`src/rtl/debug_tx_scheduler.sv`:
```
// Round-robin scheduler that frames telemetry records onto the debug UART.
// Frame: sync, {src,len}, payload, running XOR checksum.
module debug_tx_scheduler #(
  parameter int         NUM_SRC     = 4,
  parameter int         MAX_LEN     = 8,
  parameter logic [7:0] SYNC_BYTE   = 8'hA5,
  parameter int         ACC_TIMEOUT = 16
) (
  input  logic                         clock,
  input  logic                         rst_n,
  input  logic                         enable,
  input  logic [NUM_SRC-1:0]           src_req,
  input  logic [NUM_SRC*4-1:0]         src_len,
  input  logic [NUM_SRC*MAX_LEN*8-1:0] src_data,
  output logic [NUM_SRC-1:0]           src_ack,
  output logic                         tx_send,
  output logic [7:0]                   tx_byte,
  input  logic                         tx_done,
  output logic                         busy,
  output logic [2:0]                   cur_src,
  output logic [15:0]                  frame_cnt
);

  localparam int TW = $clog2(ACC_TIMEOUT + 1);

  typedef enum logic [2:0] {
    S_IDLE,
    S_GRANT,
    S_LOAD,
    S_SEND,
    S_WAIT_ACC,
    S_WAIT_DONE,
    S_FINISH
  } state_t;

  state_t                   state;
  logic [2:0]               rr_ptr;
  logic [MAX_LEN*8-1:0]     data_q;
  logic [3:0]               len_q;
  logic [4:0]               idx;
  logic [7:0]               csum;
  logic [TW-1:0]            tmo;

  logic [2:0]               sel;
  logic                     found;
  int                       j;
  logic [3:0]               raw_len;
  logic [3:0]               clamp_len;
  logic [4:0]               last_idx;
  logic [4:0]               pidx;
  logic [7:0]               byte_nxt;

  // First requester at or after the round-robin pointer.
  always_comb begin
    sel   = '0;
    found = 1'b0;
    j     = 0;
    for (int i = 0; i < NUM_SRC; i++) begin
      j = int'(rr_ptr) + i;
      if (j >= NUM_SRC) j = j - NUM_SRC;
      if (!found && src_req[j]) begin
        found = 1'b1;
        sel   = 3'(j);
      end
    end
  end

  assign raw_len   = src_len[sel*4 +: 4];
  assign clamp_len = (raw_len > 4'(MAX_LEN)) ? 4'(MAX_LEN) : raw_len;
  assign last_idx  = {1'b0, len_q} + 5'd2;
  assign pidx      = idx - 5'd2;

  always_comb begin
    byte_nxt = '0;
    unique case (1'b1)
      idx == 5'd0:     byte_nxt = SYNC_BYTE;
      idx == 5'd1:     byte_nxt = {1'b0, cur_src, len_q};
      idx == last_idx: byte_nxt = csum;
      default:         byte_nxt = data_q[pidx*8 +: 8];
    endcase
  end

  always_ff @(posedge clock or negedge rst_n) begin
    if (!rst_n) begin
      state     <= S_IDLE;
      rr_ptr    <= '0;
      data_q    <= '0;
      len_q     <= '0;
      idx       <= '0;
      csum      <= '0;
      tmo       <= '0;
      src_ack   <= '0;
      tx_send   <= 1'b0;
      tx_byte   <= '0;
      busy      <= 1'b0;
      cur_src   <= '0;
      frame_cnt <= '0;
    end else begin
      src_ack <= '0;
      tx_send <= 1'b0;
      case (state)
        S_IDLE: begin
          if (enable && |src_req) state <= S_GRANT;
        end
        S_GRANT: begin
          if (found) begin
            data_q  <= src_data[sel*MAX_LEN*8 +: MAX_LEN*8];
            len_q   <= clamp_len;
            src_ack <= NUM_SRC'(1) << sel;
            cur_src <= sel;
            rr_ptr  <= (sel == 3'(NUM_SRC - 1)) ? 3'd0 : sel + 3'd1;
            busy    <= 1'b1;
            idx     <= '0;
            csum    <= '0;
            state   <= S_LOAD;
          end else begin
            state <= S_IDLE;
          end
        end
        S_LOAD: begin
          tx_byte <= byte_nxt;
          if (tx_done) state <= S_SEND;
        end
        S_SEND: begin
          tx_send <= 1'b1;
          tmo     <= '0;
          state   <= S_WAIT_ACC;
        end
        S_WAIT_ACC: begin
          if (!tx_done) state <= S_WAIT_DONE;
          else if (tmo == TW'(ACC_TIMEOUT - 1)) state <= S_LOAD;
          else tmo <= tmo + 1'b1;
        end
        S_WAIT_DONE: begin
          if (tx_done) begin
            // Header and payload feed the checksum; sync and csum do not.
            if (idx != 5'd0 && idx != last_idx) csum <= csum ^ tx_byte;
            idx <= idx + 5'd1;
            if (idx + 5'd1 == {1'b0, len_q} + 5'd3) state <= S_FINISH;
            else state <= S_LOAD;
          end
        end
        S_FINISH: begin
          frame_cnt <= frame_cnt + 16'd1;
          busy      <= 1'b0;
          state     <= S_IDLE;
        end
        default: state <= S_IDLE;
      endcase
    end
  end

endmodule

```
`config.mk`:
```
export PLATFORM = ihp-sg13g2
export DESIGN_NAME = debug_tx_scheduler
export DESIGN_NICKNAME = d
export VERILOG_FILES = /design/src/rtl/debug_tx_scheduler.sv
export SDC_FILE = /design/constraint.sdc
export NUM_CORES = 1
export LEC_CHECK = 0
export ABC_CLOCK_PERIOD_IN_PS = 1900
export BUFFER_PORTS_ARGS = -buffer_cell sg13g2_buf_1
export CORE_ASPECT_RATIO = 0.6
export CORE_MARGIN = 18
export CORE_UTILIZATION = 41
export DETAILED_ROUTE_END_ITERATION = 12
export GPL_ROUTABILITY_DRIVEN = 0
export PLACE_DENSITY = 0.67
export RECOVER_POWER = 25
export SYNTH_ARGS = -nofsm -noshare
export SYNTH_HDL_FRONTEND = slang
export SYNTH_SLANG_ARGS = --single-unit
```
`constraint.sdc`:
```
create_clock -name clock -period 1.9 [get_ports clock]
set_input_delay 0.38 -clock clock [delete_from_list [all_inputs] [get_ports clock]]
set_output_delay 0.38 -clock clock [all_outputs]
set_load 0.01 [all_outputs]
```
==> results of run 1 <==
metal layers:
metal   up-vias  GRT usage [%]  routed length (um)
Metal5        -              0                   0
Metal2     3072           21.5               18100
Metal1     3489              -                   -
Metal4        0         0.0630                 401
Metal3       74           17.0               17300
cells in the mapped netlist, types with 9 or more instances:
library cell	number	area [um2]
o21ai_1	20	181
nor2b_1	9	81.6
mux4_1	81	3090
a21oi_1	15	136
nand2b_1	14	127
buf_2	25	227
a221oi_1	10	145
nand2_1	42	305
nor2_1	24	174
a22oi_1	74	803
nand3_1	22	200
inv_1	86	468
dfrbpq_1	124	6070
mux2_1	19	345
xnor2_1	16	232
buf_1	29	210
worst register-to-register path, stage delays in order, from the launching register on:
cell and delay (ns):
dfrbpq_1 0.26, nor2b_1 0.16, a22oi_1 0.18, nand2_1 0.11
buf_8 0.12, buf_8 0.10, buf_2 0.11, mux4_1 0.26
a22oi_1 0.09, inv_1 0.04
flip-flops by register name (all words and copies together) (netlist names):
register / cells
data_q: 64
tx_byte: 8
tmo: 5
cur_src: 3
idx: 5
rr_ptr: 2
tx_send: 1
frame_cnt: 16
csum: 8
src_ack: 4
state: 3
busy: 1
len_q: 4
cell families (layout without fill, tap and decap cells):
family,Yosys count,count (layout),synth area share (%)
compound gates,127,127,9.95
xor+xnor,23,23,2.42
buf+inv,153,563,8.54
flops,124,124,44.1
mux,101,101,25.1
simple gates,151,151,9.91
power groups by stage:
stage | clock, uW | combinational (uW) | sequential, uW
5_1_grt | 3680 | 4330 | 5370
4_1_cts | 3540 | 4000 | 5290
2_1_floorplan | 0 | 2950 | 5150
3_3_place_gp | 0 | 3920 | 5310
6_report | 3530 | 3990 | 5290
3_5_place_dp | 0 | 3980 | 5310
cells in the final DEF, fill, tap and decap left out, types with 3 or more instances in the layout:
cell,instances
xor2_1,7
nand3_1,22
and3_1,5
a21oi_1,15
buf_16,17
buf_2,10
o21ai_1,20
nand2b_1,14
nand2_1,42
nand4_1,8
a221oi_1,10
and4_1,3
buf_1,391
mux4_1,81
mux2_1,19
xnor2_1,16
buf_8,43
nor2_1,24
a22oi_1,74
nor2b_1,10
buf_4,11
dfrbpq_1,124
nand3b_1,4
a21o_1,6
inv_1,90
and2_1,7
worst max-delay path by stage:
| stage | startpoint | end | cells after the start |
|---|---|---|---|
| finish | rr_ptr[1] | data_q[18] | 9 |
| global route | state[1] | csum[3] | 8 |
| CTS | rr_ptr[1] | data_q[44] | 9 |
| detailed placement | src_req[2] | data_q[46] | 10 |
| global placement | src_req[3] | data_q[18] | 10 |
| floorplan | src_req[1] | csum[1] | 10 |
metrics by stage:
| step | worst slack (ns) | power (uW) |
|---|---|---|
| 2_1_floorplan | 0.439 | 8110 |
| 3_3_place_gp | 0.196 | 9230 |
| 3_5_place_dp | 0.164 | 9290 |
| 4_1_cts | 0.366 | 12800 |
| 5_1_grt | 0.214 | 13400 |
| 6_report | 0.355 | 12800 |
area by class of cell:
| type | instances | area [um2] | share of cell area, % |
|---|---|---|---|
| clock inverters | 4 | 21.8 | 0.121 |
| repair buffers | 423 | 3370 | 18.8 |
| flip-flops and latches | 124 | 6070 | 33.8 |
| multi-input cells | 402 | 6520 | 36.3 |
| clock buffers | 49 | 1500 | 8.37 |
| inverters | 87 | 475 | 2.65 |
==> results.yml, run 1 <==
critical_path:
  cp_max_fo: 8
  required_ns: 2.15
  critPathArrivalTime_ns: 1.79
  r2r_end: "data_q[18]"
  r2r_cells: 9
  r2r_slack_ns: 0.35
  path_delay_family: "buffers and inverters"
  cp_cell_sequence: "nor2b_1, a22oi_1, nand2_1, buf_8, buf_8, buf_2, mux4_1, a22oi_1, inv_1"
  cp_slowest_cell: "dfrbpq_1"
  path_buf_inv: 4
  endpoint_kind: "flop"
  cp-start-kind: "flop"
  critPathMaxStageDelay_ns: 0.26
  r2r_start: "rr_ptr[1]"
  critPathKind: "reg2reg"
clocking:
  cts_tree: "built"
  cts_hold_buf: 0
  clk_latency_ns: 0.36
  cts_buffers: 49
  cts-root-buf: "buf_8"
  htreeDepth: 5
  cts.clk_slew.worst_paths_ns: 0.03
  cts.sinks: 124
  cts_setup_buffers: 0
  cts.repair.resized: 0
  cts_buffer_depth: 3
synthesis:
  synth_cells: 679
  synth_seq_cells: 124
  ys_dominant_reg_cell: "dfrbpq_1"
  netlist_area_mm2: 0.0138
  yosysUniqueCellTypes: 38
  yosysWarnings: 1
  syn_avg_cell_area_um2: 20.3
  ys_seq_area_share_pct: 44.1
  syn_nets: 959
finish:
  antenna_cells: 0
  syn2layout_area_growth_pct: 30.4
  post-route-util_pct: 54.4
  fillCellCount: 1758
  nets: 1367
  drive_above_1_share_pct: 8.26
  fin_area_mm2: 0.0180
  finalNonFillerCells: 1089
place:
  post_dp_cell_area_mm2: 0.0164
  port_buffers: 312
  hpwl_mm: 29.7
  post-place-cells: 1036
sta:
  rsz0062_at_grt: "no"
  whs_ns: 0.273
  drv_fanout: 1
  final.period_utilization_pct: 81.3
  min_period_ns: 1.55
  setup_viol: 0
  slew_violations: 0
  setup_tns_ns: 0
  hold_violations: 0
  fmax_mhz: 647
  tightest_slew_ns: 0.434
  slew-limit-headroom_pct: 82.7
  finalClockSkew_ns: 0.00684
floorplanning:
  pin_count: 313
  die_h_um: 178
  die-area_mm2: 0.0485
  rows: 37
  start_util_pct: 41.7
  dieWidth_um: 273
  taps: 0
  coreArea_mm2: 0.0330
power:
  combinationalPowerShare_pct: 31.1
  power_frac_seq_pct: 41.3
  p_leak_uw: 1.07
  internal-power_uw: 9560
  pwr-share-clk_pct: 27.6
  swShare_pct: 25.3
  power_per_cell_area_mw_per_mm2: 713
  peakVddDrop_v: 0.0104
  power.switching_uw: 3240
drt:
  wl_per_cell_um: 32.9
  drt_iter0_drc: 285
  drtAntennaViolNets: 0
  drc: 0
  num_vias: 6635
  via_per_inst: 6.09
  wl_mm: 35.8
  dr.pass1.iters: 4
run_status:
  status: "finished with violations"
  violations: "max-fanout violations"
global_route:
  grt_use_total_pct: 9.53
  antenna_found_initial: 0
  grt-ovfl-total: 0
  grt_pass1_vias: 7305
  grt_max_degree: 17
  grt_pass1_wl_mm: 53.0
hold_path:
  hold-path-cell-count: 1
  min_from: "tmo[4]"
  hold_path_class: "reg2reg"
  hold_end: "tmo[4]"
flow_run:
  max-cap-violations: 0
Power figures use the tool's default switching activity.
==> run 2: changes to the inputs <==
Settings changed: ABC_AREA set to 1, ABC_CLOCK_PERIOD_IN_PS 1900 to 1300, PLACE_DENSITY 0.67 to 0.69.
Clock period 1.9 ns to 1.3 ns, I/O delays scaled along.
==> results.yml, run 2 <==
clocking:
  cts.sinks: 124
  cts_buffers: 49
  cts.clk_slew.worst_paths_ns: 0.03
  cts_hold_buf: 0
  cts_buffer_depth: 3
  cts_tree: "built"
  htreeDepth: 5
  cts-root-buf: "buf_8"
  clk_latency_ns: 0.37
drt:
  via_per_inst: 5.53
  drt_iter0_drc: 426
  wl_metal2_mm: 21.2
  drc: 0
  wl_per_cell_um: 27.0
  dr.pass1.iters: 5
  drtAntennaViolNets: 0
  route.metal3.wl_mm: 20.6
  wl_mm: 42.8
  dr_wl_metal4_um: 927
  num_vias: 8789
sta:
  setup_viol: 97
  tightest_slew_ns: 0.236
  final.period_utilization_pct: 126
  fmax_mhz: 612
  hold_violations: 0
  fin_ws_ns: -0.334
  finalClockSkew_ns: 0.0181
  slew_violations: 0
  rsz0062_at_grt: "yes"
  min_period_ns: 1.63
  drv_fanout: 1
  slew-limit-headroom_pct: 90.6
synthesis:
  yosysTopAreaCellShare_pct: 42.0
  synth_comb_area_leader: "simple AND/OR/NAND/NOR gates"
  netlist_area_mm2: 0.0145
  yosysMostFrequentCell: "nand2_1"
  yosysUniqueCellTypes: 32
  syn_avg_cell_area_um2: 13.6
  synthSimpleGateAreaFrac_pct: 29.9
  ys_seq_area_share_pct: 42.0
  ys_dominant_reg_cell: "dfrbpq_1"
  yosys-top-cells-area: "dfrbpq_1 (42%), nand2_1 (17%), a21oi_1 (7.1%)"
  synth_mux_area_share_pct: 2.01
  synth_common_cells: "nand2_1 (333), dfrbpq_1 (124), a21oi_1 (113)"
  synth_compound_area_share_pct: 15.7
  synth_cells: 1063
  synth_top_area_cell: "dfrbpq_1"
  synthXorXnorAreaFrac_pct: 1.81
  synth_seq_cells: 124
  yosysWarnings: 1
  syn_nets: 1343
place:
  hpwl_mm: 35.0
  port_buffers: 312
  pre_cts_ws_ns: -0.405
  post_dp_cell_area_mm2: 0.0186
critical_path:
  critPathKind: "reg2reg"
  endpoint_kind: "flop"
  critPathArrivalTime_ns: 1.88
  cp_max_fo: 7
  cp-start-kind: "flop"
  required_ns: 1.55
finish:
  antenna_cells: 0
  largest_reg_flops: 64
  largest-register: "data_q"
  fin_area_mm2: 0.0211
  syn2layout_area_growth_pct: 45.6
  top_regs: "data_q x64, frame_cnt x16"
  multi_input_area_mm2: 0.00782
  drive_above_1_share_pct: 22.2
  fillCellCount: 1891
  final_common_cell: "buf_1"
  layout_common_cells: "buf_1 (427), nand2_1 (274), dfrbpq_1 (115)"
  nets: 1866
  seq_area_mm2: 0.00609
floorplanning:
  die_h_um: 181
  taps: 0
  dieWidth_um: 278
  start_util_pct: 41.6
  pin_count: 313
  die-area_mm2: 0.0505
  rows: 38
  coreArea_mm2: 0.0347
global_route:
  grt_pass1_wl_mm: 63.3
  antenna_found_initial: 0
  grt-ovfl-total: 0
  grt_pass1_vias: 9238
  grt_use_total_pct: 10.8
  grt_max_degree: 17
run_status:
  violations: "max-fanout violations, negative setup slack"
  status: "finished with violations"
hold_path:
  hold_path_class: "in2reg"
flow_run:
  max-cap-violations: 0
-- run 2: changes by cell type in the layout (fill, tap and decap cells not counted), moves of 36 or more --
| cell | before | now |
|---|---|---|
| nand2_1 | 42 | 274 |
| mux4_1 | 81 | 0 |
| nand2_2 | 0 | 65 |
| a21oi_2 | 2 | 57 |
| nor2b_1 | 10 | 61 |
| a21oi_1 | 15 | 57 |
| buf_1 | 391 | 427 |
| buf_2 | 10 | 46 |
-- run 2: kinds of logic after synthesis --
| family | after synthesis |
|---|---|
| multiplexers | 16 |
| XOR/XNOR | 18 |
| buffers and inverters | 132 |
| flip-flops | 124 |
| AO/OA/AOI/OAI | 229 |
| AND/OR/NAND/NOR | 544 |
-- run 2: what timing repair did --
| action | CTS | global route |
|---|---|---|
| pin swaps | 19 | 12 |
| setup buffers | 17 | 12 |
| setup endpoints to repair | 103 | 109 |
| gates resized for setup | 121 | 32 |
-- run 2: path summary, 6_finish.rpt --
path,cells past startpoint,slack [ns],to,start
worst max-delay path,16,-0.33,data_q[50],rr_ptr[0]
worst min-delay path,5,0.17,data_q[3],src_data[131]
worst max register to register,16,-0.33,data_q[50],rr_ptr[0]
worst min register to register,1,0.28,tmo[4],tmo[4]
max in group asynchronous,3,0.48,data_q[25],rst_n
min in group asynchronous,2,0.35,state[0],rst_n
-- run 2: layout make-up --
class | count | share of cell area [%]
Clock inverter | 4 | 0.103
Multi-Input combinational cell | 807 | 37.1
Inverter | 65 | 1.99
Sequential cell | 124 | 28.9
Clock buffer | 50 | 7.18
Timing Repair Buffer | 539 | 24.7
-- run 2: layer usage --
layer,GRT usage [%],up-vias,part of all wire (%)
Metal5,0,-,0.16
Metal4,0.0513,10,2.2
Metal3,19.6,179,48
Metal2,24.0,3937,50
Metal1,-,4663,-
-- run 2: stage by stage --
| stage | TNS, ns | instances | hold slack, ns | util (%) |
|---|---|---|---|---|
| 2_1_floorplan | -2.37 | 1063 | 0.258 | - |
| 3_3_place_gp | -23.59 | 1508 | 0.270 | 53.6 |
| 3_5_place_dp | -29.56 | 1508 | 0.271 | 53.6 |
| 4_1_cts | -19.44 | 1578 | 0.145 | 60.2 |
| 5_1_grt | -34.60 | 1589 | 0.149 | 60.6 |
| 6_report | -21.33 | 1589 | 0.166 | 60.6 |
-- run 2: worst max-delay path, cell delays in order, from the launching register on --
cell and delay, ns:
dfrbpq_2 0.23, buf_2 0.11, nand2_2 0.06, nand2_2 0.05, nor2_2 0.04, nor2_2 0.11
buf_1 0.10, nand3_1 0.09, nand2_2 0.07, nor2_2 0.04, buf_8 0.10, buf_8 0.09
buf_8 0.08, a22oi_1 0.13, nand2_1 0.10, nand2_1 0.05, nand2_1 0.07
Power of run 2 is not shown: default switching activity piles up to over one toggle a cycle in this logic, so the estimate is an artifact.
==> run 3: changes to the inputs <==
Settings changed: ABC_AREA 1 to not set.
==> results.yml, run 3 (synthesis results as in run 1) <==
finish:
  largest_reg_flops: 64
  finalNonFillerCells: 1151
  largest-register: "data_q"
  top_regs: "data_q x64, frame_cnt x16"
  post-route-util_pct: 59.9
  drive_above_1_share_pct: 14.2
  antenna_cells: 0
  final_common_cell: "buf_1"
  syn2layout_area_growth_pct: 43.6
  nets: 1429
  layout_common_cells: "buf_1 (397), dfrbpq_1 (118), inv_1 (89)"
floorplanning:
  die-area_mm2: 0.0485
  rows: 37
  pin_count: 313
  dieWidth_um: 273
  coreArea_mm2: 0.0330
  taps: 0
  start_util_pct: 41.7
  die_h_um: 178
drt:
  drtAntennaViolNets: 0
  wl_per_cell_um: 32.4
  drt_iter0_drc: 276
  dr.pass1.iters: 4
  wl_mm: 37.3
  drc: 0
  via_per_inst: 5.92
  num_vias: 6817
clocking:
  cts-root-buf: "buf_8"
  htreeDepth: 5
  cts.clk_slew.worst_paths_ns: 0.02
  cts_tree: "built"
  cts_buffers: 49
  cts_buffer_depth: 3
  cts.sinks: 124
  clk_latency_ns: 0.37
global_route:
  grt-ovfl-total: 0
  antenna_found_initial: 0
  grt_max_degree: 17
  grt_pass1_wl_mm: 53.6
  grt_use_total_pct: 9.68
  grt_pass1_vias: 7353
run_status:
  violations: "max-fanout violations, negative setup slack"
  status: "finished with violations"
sta:
  drv_fanout: 1
  final.period_utilization_pct: 104
  min_period_ns: 1.35
  tightest_slew_ns: 0.246
  slew_violations: 0
  fin_ws_ns: -0.0531
  setup_viol: 48
  fmax_mhz: 739
  rsz0062_at_grt: "yes"
  slew-limit-headroom_pct: 90.2
  hold_violations: 0
  finalClockSkew_ns: 0.0115
place:
  port_buffers: 312
  post-place-cells: 1087
  pre_cts_ws_ns: -0.359
  hpwl_mm: 30.9
power:
  power_per_cell_area_mw_per_mm2: 1040
  p_leak_uw: 1.02
  peakVddDrop_v: 0.0295
critical_path:
  critPathArrivalTime_ns: 1.60
  cp-start-kind: "flop"
  required_ns: 1.55
  cp_max_fo: 7
  critPathKind: "reg2reg"
  endpoint_kind: "flop"
flow_run:
  max-cap-violations: 0
hold_path:
  hold_path_class: "in2reg"
[run 3: layer usage]
layer	routed length, um	part of all wire [%]	vias to the layer above	track usage (%)
Metal4	465	1.2	0	0
Metal2	19600	53	3112	22.8
Metal1	-	-	3633	-
Metal3	17200	46	72	16.5
Metal5	0	0	-	0
[run 3: critical path, stage by stage, from the launching register on]
cell,delay [ns]
dfrbpq_2,0.19
and2_1,0.08
a221oi_1,0.17
buf_1,0.12
nand2_2,0.08
buf_16,0.11
buf_16,0.09
buf_16,0.07
mux4_1,0.17
a22oi_1,0.11
inv_1,0.05
[run 3: stage by stage]
stage | TNS [ns] | total power [uW] | hold WS (ns) | cell area [um2]
after floorplan | -0.173 | 11900 | 0.257 | 13900
after global placement | -10.59 | 14300 | 0.267 | 17400
after detailed placement | -15.34 | 14500 | 0.269 | 17500
after CTS | -0.371 | 19800 | 0.177 | 19200
after global routing | -6.05 | 21400 | 0.210 | 19800
final | -0.841 | 20600 | 0.204 | 19800
[run 3: area by class of cell]
type	count	area, um2
fillers	1609	13300
repair buffers	485	5130
inverters	87	477
clock buffers	49	1500
flip-flops and latches	124	6090
clock inverters	4	21.8
multi-input cells	402	6560
[run 3: repair_timing]
item	in CTS	in global routing
setup buffers	7	5
resized for setup	20	50
hold buffers	0	0
pin swaps	14	39
endpoints found under the setup margin	70	85
[run 3: where the power goes]
part           internal (uW)  switching [uW]
Sequential              7110             685
Clock                   3650            1470
Combinational           4680            2960
[run 3: worst paths after layout]
kind                       depth (start not counted)         end   startpoint  slack, ns
max                                               10  data_q[49]    rr_ptr[0]      -0.05
min                                                4    len_q[0]  src_len[12]       0.20
max reg2reg                                       10  data_q[49]    rr_ptr[0]      -0.05
min reg2reg                                        1      tmo[4]       tmo[4]       0.28
max in group asynchronous                          3    len_q[3]        rst_n       0.53
min in group asynchronous                          2      tmo[2]        rst_n       0.34
